===== config.mk =====
export PLATFORM = asap7
export DESIGN_NAME = byte_serial_tx
export DESIGN_NICKNAME = d
export VERILOG_FILES = /design/src/rtl/byte_serial_tx.sv
export SDC_FILE = /design/constraint.sdc
export NUM_CORES = 1
export LEC_CHECK = 0
export CAP_MARGIN = 25
export CORE_MARGIN = 2.5
export CORE_UTILIZATION = 40
export CORNER = BC
export CTS_CLUSTER_DIAMETER = 25
export CTS_CLUSTER_SIZE = 12
export DETAILED_ROUTE_END_ITERATION = 12
export DONT_BUFFER_PORTS = 1
export GPL_ROUTABILITY_DRIVEN = 1
export SYNTH_ARGS = -nofsm -noshare
export SYNTH_HDL_FRONTEND = slang
export SYNTH_SLANG_ARGS = --single-unit

===== constraint.sdc =====
# times in ps, capacitances in fF
create_clock -name clk -period 210 [get_ports clk]
set_input_delay 42 -clock clk [delete_from_list [all_inputs] [get_ports clk]]
set_output_delay 42 -clock clk [all_outputs]
set_load 5 [all_outputs]

===== src/rtl/byte_serial_tx.sv =====
// Byte-serial transmitter: start bit, 8 data bits, optional even parity, stop bit.
// Define BYTE_SERIAL_TX_PARITY_EN to insert the parity bit between data and stop.
module byte_serial_tx #(
   parameter int unsigned CLKS_PER_BIT = 4,
   parameter bit          MSB_FIRST    = 1'b0
) (
   input  logic       clk,
   input  logic       reset,
   input  logic [7:0] din,
   input  logic       din_valid,
   output logic       din_ready,
   output logic       tx,
   output logic       busy,
   output logic       done
);

   localparam int unsigned      DIV_W    = $clog2(CLKS_PER_BIT + 1);
   localparam logic [DIV_W-1:0] DIV_LAST = DIV_W'(CLKS_PER_BIT - 1);

   typedef enum logic [2:0] {
      S_IDLE,
      S_START,
      S_DATA,
`ifdef BYTE_SERIAL_TX_PARITY_EN
      S_PARITY,
`endif
      S_STOP
   } state_t;

   state_t           state_q, state_d;
   logic [DIV_W-1:0] div_q, div_d;
   logic [2:0]       bit_cnt_q, bit_cnt_d;
   logic [7:0]       shift_q, shift_d;
   logic             tx_q, tx_d;
   logic             busy_q, busy_d;
   logic             done_q, done_d;
   logic             bit_end;
`ifdef BYTE_SERIAL_TX_PARITY_EN
   logic             parity_q, parity_d;
`endif

   assign bit_end = (div_q == DIV_LAST);

   always_comb begin
      // NOTE: every _d gets its hold value first so no branch can infer a latch.
      state_d   = state_q;
      div_d     = div_q;
      bit_cnt_d = bit_cnt_q;
      shift_d   = shift_q;
`ifdef BYTE_SERIAL_TX_PARITY_EN
      parity_d  = parity_q;
`endif

      case (state_q)
         S_IDLE: begin
            if (din_valid) begin
               state_d   = S_START;
               shift_d   = din;
               div_d     = '0;
               bit_cnt_d = '0;
`ifdef BYTE_SERIAL_TX_PARITY_EN
               parity_d  = ^din;
`endif
            end
         end
         S_START: begin
            if (bit_end) begin
               state_d = S_DATA;
               div_d   = '0;
            end else begin
               div_d = div_q + DIV_W'(1);
            end
         end
         S_DATA: begin
            if (bit_end) begin
               div_d = '0;
               if (bit_cnt_q == 3'd7) begin
`ifdef BYTE_SERIAL_TX_PARITY_EN
                  state_d = S_PARITY;
`else
                  state_d = S_STOP;
`endif
               end else begin
                  bit_cnt_d = bit_cnt_q + 3'd1;
                  shift_d   = MSB_FIRST ? {shift_q[6:0], 1'b0} : {1'b0, shift_q[7:1]};
               end
            end else begin
               div_d = div_q + DIV_W'(1);
            end
         end
`ifdef BYTE_SERIAL_TX_PARITY_EN
         S_PARITY: begin
            if (bit_end) begin
               state_d = S_STOP;
               div_d   = '0;
            end else begin
               div_d = div_q + DIV_W'(1);
            end
         end
`endif
         S_STOP: begin
            if (bit_end) begin
               state_d = S_IDLE;
               div_d   = '0;
            end else begin
               div_d = div_q + DIV_W'(1);
            end
         end
         default: state_d = S_IDLE;
      endcase

      // Outputs are decoded from the next state so they land in registers aligned with it.
      busy_d = (state_d != S_IDLE);
      done_d = (state_d == S_STOP) && (div_d == DIV_LAST);
      case (state_d)
         S_START:  tx_d = 1'b0;
         S_DATA:   tx_d = MSB_FIRST ? shift_d[7] : shift_d[0];
`ifdef BYTE_SERIAL_TX_PARITY_EN
         S_PARITY: tx_d = parity_q;
`endif
         default:  tx_d = 1'b1;
      endcase
   end

   always_ff @(posedge clk) begin
      // NOTE: non-blocking only, so every flop updates from the values present before the edge.
      if (reset) begin
         state_q   <= S_IDLE;
         div_q     <= '0;
         bit_cnt_q <= '0;
         shift_q   <= '0;
         tx_q      <= 1'b1;
         busy_q    <= 1'b0;
         done_q    <= 1'b0;
`ifdef BYTE_SERIAL_TX_PARITY_EN
         parity_q  <= 1'b0;
`endif
      end else begin
         state_q   <= state_d;
         div_q     <= div_d;
         bit_cnt_q <= bit_cnt_d;
         shift_q   <= shift_d;
         tx_q      <= tx_d;
         busy_q    <= busy_d;
         done_q    <= done_d;
`ifdef BYTE_SERIAL_TX_PARITY_EN
         parity_q  <= parity_d;
`endif
      end
   end

   assign din_ready = (state_q == S_IDLE);
   assign tx        = tx_q;
   assign busy      = busy_q;
   assign done      = done_q;

endmodule


==> After elaboration in Yosys (flattened, before gate mapping) <==
Cells that the tools add are included.
{ "word_totals": {"output_inout_bits": 4, "register_bits": 20} }
{ "classes": {"eq_ne": 12, "muxes": 18, "reduce_logical": 6, "addsub": 2} }
{ "op_table": {"columns": ["op", "n"], "rows": [
  ["3-bit 2-to-1 mux", 10],
  ["8-bit 2-to-1 mux", 3],
  ["3-bit by 2-bit == test with 1-bit output, second input constant", 6],
  ["8-bit one-hot mux with 2 select lines", 1],
  ["3-bit one-hot mux with 2 select lines", 2],
  ["3-bit one-hot mux with 4 select lines", 1],
  ["3-bit by 1-bit adder with 3-bit output, second input constant", 2],
  ["3-bit by 1-bit == test with 1-bit output, second input constant", 2],
  ["2-bit inequality test, second input constant", 3],
  ["4-bit AND reduction", 1],
  ["3-bit == test, second input constant", 1],
  ["3-bit logical NOT", 1],
  ["3-bit nonzero test", 1],
  ["3-bit OR reduction", 1],
  ["1-bit one-hot mux with 2 select lines", 1],
  ["2-bit nonzero test", 1],
  ["1-bit logical AND", 1]
]} }

==> Depth between registers and ports, before layout <==
Gate-level depths: netlist of the first run.
{ "depth": {"depth_word": 6, "ltp_mapped": 6, "depth_no_buf": 5} }

==> Worst setup path before layout of the first run <==
OpenSTA, ideal clock, no wires.
{ "synth_timing": {"path_type": "reg2reg", "startpoint": "register bit_cnt_q[0]", "endpoint": "register bit_cnt_q[0]", "slack_ps": 39.5, "stages_incl_launch_ff": 6, "path_buffers": 0, "t_arrival_ps": 155.4, "synth_period_minus_slack_ps": 170.5, "cell_sequence": "DFFHQNx1 > OR3x1 > AND5x2 > OR2x6 > XNOR2x1 > AND2x2"} }
{ "synth_via": {"elab_chain_len": 4, "word_cells_on_any_way": 7, "classes_between": "add/sub: 1; eq/ne: 2; mux: 3; reduce/logical: 1"} }
{ "synth_rtl": {"columns": ["element", "line_no", "source"], "rows": [
  ["start, declared", "32", "logic [2:0] bit_cnt_q, bit_cnt_d;"],
  ["start signal, assigned", "141", "bit_cnt_q <= bit_cnt_d;"],
  ["3-bit by 1-bit adder with 3-bit output", "84", "bit_cnt_d = bit_cnt_q + 3'd1;"],
  ["3-bit 2-to-1 mux", "77", "if (bit_cnt_q == 3'd7) begin"],
  ["3-bit 2-to-1 mux", "75", "if (bit_end) begin"],
  ["3-bit one-hot mux with 2 select lines", "54", "case (state_q)"]
]} }
Several ways; a longest one is shown, not always the timed one. The select of a mux whose other input is x is not followed.
A chain may end at the register's enable or synchronous reset.

==> Worst setup path after layout of the first run <==
{ "layout_timing": {"startpoint": "register state_q[1]", "endpoint": "output din_ready"} }
{ "layout_via": {"elab_chain_len": 1} }
{ "layout_rtl": {"columns": ["element", "line_no", "source"], "rows": [
  ["start, declared", "30", "state_t state_q, state_d;"],
  ["start signal, assigned", "139", "state_q <= state_d;"],
  ["3-bit logical NOT", "152", "assign din_ready = (state_q == S_IDLE);"],
  ["end, declared", "11", "output logic din_ready,"]
]} }
No other way between the ends.

==> flow_summary.yaml, run 1 <==
power:
  peakVddDrop_mv: 11.4
  power_leakage_nw: 8.66
  p_total_uw: 250
  powerDensity_nw_per_um2: 17100
detailed_routing:
  vias: 807
  wl_per_cell_um: 1.62
  dr.pass1.iters: 2
  routed_wl_um: 229
  detail-route-antenna-nets: 0
  drc_errors: 0
  first_iter_violations: 4
  vias_per_cell: 5.72
floorplanning:
  start_util_pct: 43.0
  core-area_um2: 30.9
  io_pins: 15
  dieArea_um2: 116
  placementRows: 20
  die_h_um: 10.8
  die_w_um: 10.8
timing:
  rsz0062_at_grt: "no"
  finalCritPeriodShare_pct: 89.2
  setup-violations-final: 0
  whs_ps: 6.36
  fin_tns_setup_ps: 0
  drv_slew: 0
  final.min_clock_period_ps: 187
  max_freq_ghz: 5.34
  relSlewSlack_pct: 81.9
  tightest_slew_ps: 58.0
  finClkSkew_ps: 2.81
  hold_viol: 0
cells_and_area:
  fillCellCount: 144
  final_layout_size_suffix_gt1_share_pct: 36.6
  antennaDiodeCount: 0
  area.growth.synth_to_final_pct: 10.1
  fin_nets: 113
  multi_input_area_um2: 6.60
  final_cell_area_um2: 14.6
  regArea_um2: 5.54
place:
  place_area_um2: 14.3
  hpwlAfterDp_um: 182
  gp_congestion: 0.438
  io_buffers: 0
logic_synthesis:
  synthesis.area_um2: 13.3
  yosysSeqAreaShare_pct: 41.7
  synth_warnings: 1
  synth.avg_cell_area_um2: 0.136
  ys_ff_latch: 19
  synth_nets: 109
  netlist-cell-type-count: 26
  synth_ff_type: "DFFHQNx1"
  synthCells: 98
  synthArstFlopShare_pct: 0
clock_tree:
  cts_buffers: 3
  path_clk_slew_ps: 24
  cts_root_buffer: "BUFx2"
  clockBufferDepth: 2
  clock-sinks: 19
  cts_max_level: 1
  cts_setup_buffers: 0
  cts_tree: "built"
  clk_latency_ps: 34
critical_path:
  cp-startpoint: "state_q[1]"
  cp.required_ps: 168
  cp_slowest_cell: "DFFHQNx1"
  cp.arrival_ps: 145
  path_max_fanout: 8
  timing.critical_path.cells: "BUFx3 -> AND2x2"
  startpoint_type: "flop"
  worst-setup-path-type: "flop to output pin"
  r2r-start: "div_q[0]"
  cp-end-kind: "output pin"
  slowest_delay_ps: 56
  ff2ff_path_depth: 5
grt:
  grt_pass1_wl_um: 356
  grt_max_degree: 12
  grt_util_all_layers_pct: 2.46
  grt_overflow: 0
  first_global_vias: 739
flow_run:
  drv_cap: 0
run_status:
  run_status: "finished, final reports clean"
min_path:
  hold_class: "input pin to flop"
  hp-start: "din[7]"
  hold-path-cell-count: 2
## critical path, delay by kind of cell, from the launching register on
family | cells | cell delay [ps]
buffers and inverters | 1 | 24
flip-flops | 1 | 56
AND/OR/NAND/NOR | 1 | 30
## metrics by stage
stage	std cells	util (%)	worst slack, ps
CTS	140	47.1	22.7
global route	141	47.3	19.4
detailed placement	136	46.1	37.6
finish	141	47.3	22.6
floorplan	98	-	39.5
global placement	136	46.1	40.1
## placed cells by master, fill, tap and decap left out
cell and count:
AND2x2 13, AND3x1 3, AND4x1 2, AND5x2 1, AO21x1 2, AO221x2 1, AO32x1 6, AOI211x1 1
AOI22x1 2, BUFx2 5, BUFx3 2, DFFHQNx1 19, INVx1 15, INVx6 1, NAND2x1 1, NOR2x1 4
NOR2x2 1, OA211x2 3, OA21x2 6, OAI21x1 4, OR2x6 1, OR3x1 3, OR4x1 1, XNOR2x1 1
XNOR2x2 2, XOR2x2 1
## final timing paths
kind	slack, ps	endpoint
hold / removal	6	shift_q[7]
hold reg to reg	45	bit_cnt_q[2]
setup reg to reg	39	bit_cnt_q[0]
setup / recovery	23	din_ready
## routing by layer
layer / up-vias / routed length [um] / track usage [%]
M4: 11 / 24 / 1.89
M3: 40 / 91 / 3.80
M5: 0 / 18 / 1.02
M6: 0 / 0 / 0
M7: - / 0 / 0
M1: 337 / - / -
M2: 419 / 95 / 5.51
## logic make-up (layout without fill, tap and decap cells)
family / after synthesis / after routing / synth area share (%)
compound gates: 25 / 25 / 22.1
xor+xnor: 4 / 4 / 4.94
buf+inv: 20 / 23 / 8.56
flops: 19 / 19 / 41.7
simple gates: 30 / 30 / 22.7
## where the power goes
group / switching [mW] / internal, mW
sequential: 0.00393 / 0.143
combinational: 0.0181 / 0.0183
clock: 0.0415 / 0.0255
## sequential cells by signal, summed over array words and instances (netlist names)
name	cells
done	1
div_q	3
bit_cnt_q	3
state_q	2
busy	1
shift_q	8
tx	1
## cells in the mapped netlist (2+ instances only)
master / count / area share (%)
AO32x1: 6 / 5.3
OA21x2: 6 / 4.6
BUFx2: 3 / 1.6
OA211x2: 3 / 2.6
AND4x1: 2 / 1.5
OAI21x1: 4 / 3.5
AND3x1: 3 / 2.0
AO21x1: 2 / 1.3
NOR2x1: 4 / 2.6
OR3x1: 3 / 2.0
AOI22x1: 2 / 2.2
DFFHQNx1: 19 / 42
AND2x2: 13 / 8.6
XNOR2x2: 2 / 2.4
INVx1: 15 / 4.9
## repair_timing
item,4_1_cts,5_1_grt
endpoints found under the hold margin,0,2
setup endpoints to repair,0,0
resized for setup,0,0
hold buffers,0,1
## layout make-up
cell class	instances	area share [%]
Inverter	16	5.28
Timing Repair Buffer	3	1.69
Sequential cell	19	37.9
Clock buffer	4	1.99
Multi-Input combinational cell	59	45.2
Tap cell	40	7.98
Power figures use the tool's default switching activity.
==> run 2, diff against run 1 <==
--- a/config.mk
+++ b/config.mk
@@ -6,6 +6,8 @@
 export NUM_CORES = 1
 export LEC_CHECK = 0
 export CAP_MARGIN = 25
+export CELL_PAD_IN_SITES_DETAIL_PLACEMENT = 1
+export CELL_PAD_IN_SITES_GLOBAL_PLACEMENT = 1
 export CORE_MARGIN = 2.5
 export CORE_UTILIZATION = 40
 export CORNER = BC
@@ -14,6 +16,7 @@
 export DETAILED_ROUTE_END_ITERATION = 12
 export DONT_BUFFER_PORTS = 1
 export GPL_ROUTABILITY_DRIVEN = 1
+export PLACE_DENSITY_LB_ADDON = 0.1
 export SYNTH_ARGS = -nofsm -noshare
 export SYNTH_HDL_FRONTEND = slang
 export SYNTH_SLANG_ARGS = --single-unit
==> constraint.sdc (replaced) <==
# times in ps, capacitances in fF
create_clock -name clk -period 210 [get_ports clk]
set_input_delay 42 -clock clk [delete_from_list [all_inputs] [get_ports clk]]
set_output_delay 42 -clock clk [all_outputs]
set_load 10 [all_outputs]
==> flow_summary.yaml, run 2 (synthesized netlist as in run 1, its figures left out) <==
run_status:
  run_status: "finished, final reports clean"
floorplanning:
  io_pins: 15
  die_h_um: 10.8
  core-area_um2: 30.9
  dieArea_um2: 116
  die_w_um: 10.8
  placementRows: 20
  start_util_pct: 43.0
detailed_routing:
  first_iter_violations: 15
  drc_errors: 0
  dr.pass1.iters: 4
  vias: 843
  detail-route-antenna-nets: 0
  drt-m2-wl_um: 105
  wl_m3_um: 115
  wl_per_cell_um: 1.82
  routed_wl_um: 258
  vias_per_cell: 5.94
  wl_m4_um: 23
critical_path:
  cp-end-kind: "output pin"
  path_max_fanout: 8
  startpoint_type: "flop"
  cp.arrival_ps: 154
  cp.required_ps: 168
  worst-setup-path-type: "flop to output pin"
flow_run:
  drv_cap: 0
cells_and_area:
  fin_nets: 114
  final_layout_size_suffix_gt1_share_pct: 37.3
  largest-register: "shift_q"
  largest_reg_flops: 8
  final_cell_mix: "19 x DFFHQNx1, 15 x INVx1, 13 x AND2x2"
  reg.largest.list: "shift_q: 8 flops, bit_cnt_q: 3 flops, div_q: 3 flops"
  area.growth.synth_to_final_pct: 10.7
  layout_commonest_cell: "DFFHQNx1"
  post-route-util_pct: 47.5
  antennaDiodeCount: 0
  final_cells: 142
timing:
  finClkSkew_ps: 2.20
  final.min_clock_period_ps: 196
  finalWorstSetupSlack_ps: 13.7
  rsz0062_at_grt: "no"
  finalCritPeriodShare_pct: 93.5
  tightest_slew_ps: 66.3
  setup-violations-final: 0
  fin_tns_setup_ps: 0
  max_freq_ghz: 5.09
  drv_slew: 0
  hold_viol: 0
  relSlewSlack_pct: 79.3
clock_tree:
  post_cts_resized: 0
  clockBufferDepth: 2
  cts_root_buffer: "BUFx2"
  clock-sinks: 19
  cts_max_level: 1
  clk_latency_ps: 33
  cts_buffers: 3
  cts_setup_buffers: 0
  ctsHoldBuffers: 1
  cts_tree: "built"
  path_clk_slew_ps: 24
place:
  dp.cells: 136
  gp_congestion: 0.454
  io_buffers: 0
  pre_cts_slack_ps: 34.8
  hpwlAfterDp_um: 199
grt:
  grt_util_all_layers_pct: 2.70
  grt_overflow: 0
  grt_max_degree: 12
  first_global_vias: 824
  grt_pass1_wl_um: 397
min_path:
  hold_class: "input pin to flop"
power:
  powerDensity_nw_per_um2: 17300
  power_leakage_nw: 8.70
  peakVddDrop_mv: 7.46
## run 2: layout make-up
type	count	area, um^2
Timing Repair Buffer	4	0.321
Clock buffer	4	0.292
Fill cell	198	16.2
Sequential cell	19	5.54
Multi-Input combinational cell	59	6.60
Tap cell	40	1.17
Inverter	16	0.773
## run 2: path summary, 6_finish.rpt
kind	endpoint	from	depth (start not counted)	slack [ps]
min	shift_q[7]	din[7]	2	6
max	din_ready	state_q[1]	2	14
min reg2reg	bit_cnt_q[2]	bit_cnt_q[2]	1	44
max reg2reg	div_q[0]	state_q[1]	4	38
## run 2: power breakdown
part / internal [mW] / total (mW) / switching, mW
Sequential: 0.143 / 0.147 / 0.00384
Clock: 0.0255 / 0.0681 / 0.0426
Combinational: 0.0186 / 0.0402 / 0.0215
## run 2: per-layer routing
layer  vias to the layer above  part of all wire (%)  track usage (%)
M1                         340                     -                -
M2                         455                    41             5.71
M3                          38                    45             4.99
M4                          10                   8.9             1.39
M5                           0                   5.8             1.16
M6                           0                     0                0
M7                           -                     0                0
## run 2: worst max-delay path, cell delays in order (launching register included)
cell	delay, ps
DFFHQNx1	55
BUFx3	23
AND2x2	37
## run 2: per-stage QoR
stage / total power, mW / hold WS, ps / cell area [um^2]
CTS: 0.257 / 0.511 / 14.6
finish: 0.255 / 6.22 / 14.7
floorplan: 0.189 / 37.3 / 13.3
global route: 0.262 / 5.04 / 14.7
detailed placement: 0.191 / 38.8 / 14.3
global placement: 0.191 / 38.8 / 14.3
==> run 3, diff against run 2 <==
==> constraint.sdc (replaced) <==
# times in ps, capacitances in fF
create_clock -name clk -period 210 [get_ports clk]
set_input_delay 0 -clock clk [delete_from_list [all_inputs] [get_ports clk]]
set_output_delay 0 -clock clk [all_outputs]
set_load 10 [all_outputs]
==> flow_summary.yaml, run 3 (synthesized netlist as in run 1, its figures left out) <==
floorplanning:
  io_pins: 15
  dieArea_um2: 116
  core-area_um2: 30.9
  placementRows: 20
  die_w_um: 10.8
  die_h_um: 10.8
  start_util_pct: 43.0
power:
  peakVddDrop_mv: 8.70
  power_leakage_nw: 9.80
  powerDensity_nw_per_um2: 16300
timing:
  relSlewSlack_pct: 79.3
  finalCritPeriodShare_pct: 87.6
  max_freq_ghz: 5.44
  hold_viol: 0
  finalWorstSetupSlack_ps: 26.1
  final.min_clock_period_ps: 184
  rsz0062_at_grt: "no"
  whs_ps: 1.91
  drv_slew: 0
  fin_tns_setup_ps: 0
  setup-violations-final: 0
  finClkSkew_ps: 2.32
  tightest_slew_ps: 66.2
clock_tree:
  post_cts_resized: 0
  cts_buffers: 3
  clock-sinks: 19
  cts_root_buffer: "BUFx2"
  cts_tree: "built"
  path_clk_slew_ps: 24
  clk_latency_ps: 33
  ctsHoldBuffers: 24
  cts_setup_buffers: 0
  cts_max_level: 1
  clockBufferDepth: 2
min_path:
  hold_class: "input pin to flop"
  hold-path-cell-count: 4
  min_to: "bit_cnt_q[2]"
  hp-start: "reset"
cells_and_area:
  final_cell_mix: "28 x BUFx2, 19 x DFFHQNx1, 15 x INVx1"
  reg.largest.list: "shift_q: 8 flops, bit_cnt_q: 3 flops, div_q: 3 flops"
  fin_nets: 136
  area.growth.synth_to_final_pct: 22.7
  largest-register: "shift_q"
  layout_commonest_cell: "BUFx2"
  antennaDiodeCount: 0
  final_layout_size_suffix_gt1_share_pct: 48.4
  largest_reg_flops: 8
detailed_routing:
  highest_layer: "M5"
  wl_per_cell_um: 1.67
  drt-m2-wl_um: 107
  vias_per_cell: 5.65
  first_iter_violations: 14
  vias: 926
  wl_m3_um: 131
  dr.pass1.iters: 4
  drc_errors: 0
  routed_wl_um: 274
  wl_m4_um: 24
  detail-route-antenna-nets: 0
critical_path:
  rr_endpoint: "tx"
  cp.required_ps: 239
  slowest_delay_ps: 51
  path_max_fanout: 9
  cp_common_cell: "BUFx2"
  startpoint_type: "flop"
  cp.arrival_ps: 212
  timing.critical_path.cells: "NOR2x1 -> AND5x2 -> AOI22x1 -> BUFx2 -> OAI21x1 -> AO221x2 -> BUFx2"
  cp_slowest_cell: "DFFHQNx1"
  worst-setup-path-type: "flop to flop"
  r2r-start: "div_q[0]"
  cp-end-kind: "flop"
  ff2ff_setup_slack_ps: 26
  ff2ff_path_depth: 7
place:
  pre_cts_slack_ps: 34.8
  hpwlAfterDp_um: 199
  io_buffers: 0
  gp_congestion: 0.454
flow_run:
  drv_cap: 0
grt:
  grt_max_degree: 12
  grt_overflow: 0
  grt_pass1_wl_um: 433
  first_global_vias: 942
  grt_util_all_layers_pct: 2.91
run_status:
  run_status: "finished, final reports clean"
run 3: stage by stage:
stage	instance area (um^2)	total power, mW	utilization, %	instances
after CTS	16.3	0.268	52.7	164
after floorplan	13.3	0.189	-	98
after detailed placement	14.3	0.191	46.1	136
final	16.3	0.266	52.7	164
after global routing	16.3	0.272	52.7	164
after global placement	14.3	0.191	46.1	136
run 3: power breakdown:
part           total, mW  internal [mW]  switching (mW)  leakage (nW)
Clock             0.0687         0.0255          0.0431         0.174
Sequential         0.147          0.143         0.00387          3.07
Combinational     0.0508         0.0255          0.0253          6.55
Total              0.266          0.194          0.0723          9.80
run 3: worst max-delay path: cells and delay by family, from the launching register on:
| family | cells | cell delay (ps) |
|---|---|---|
| buffers and inverters | 2 | 30 |
| and+or+nand+nor | 2 | 56 |
| DFF | 1 | 51 |
| AOI/OAI and AO/OA | 3 | 39 |
run 3: final cells by class:
class | count | area, um^2
Timing Repair Buffer | 26 | 1.92
Clock buffer | 4 | 0.292
Fill cell | 218 | 14.6
Inverter | 16 | 0.773
Sequential cell | 19 | 5.54
Tap cell | 40 | 1.17
Multi-Input combinational cell | 59 | 6.60
run 3: worst max path at each step:
stage               slack (ps)  cells past startpoint         start            to
global route                23                      7      div_q[0]            tx
detailed placement          35                      4    state_q[1]      div_q[0]
global placement            37                      4    state_q[1]      div_q[0]
CTS                         28                      7  bit_cnt_q[1]            tx
finish                      26                      7      div_q[0]            tx
floorplan                   40                      5  bit_cnt_q[0]  bit_cnt_q[0]
run 3: per-layer routing:
layer  up-vias  global-route usage, %
M1         384                      -
M2         498                   5.99
M3          34                   5.85
M4          10                   1.39
M5           0                  0.907
M6           0                      0
M7           -                      0
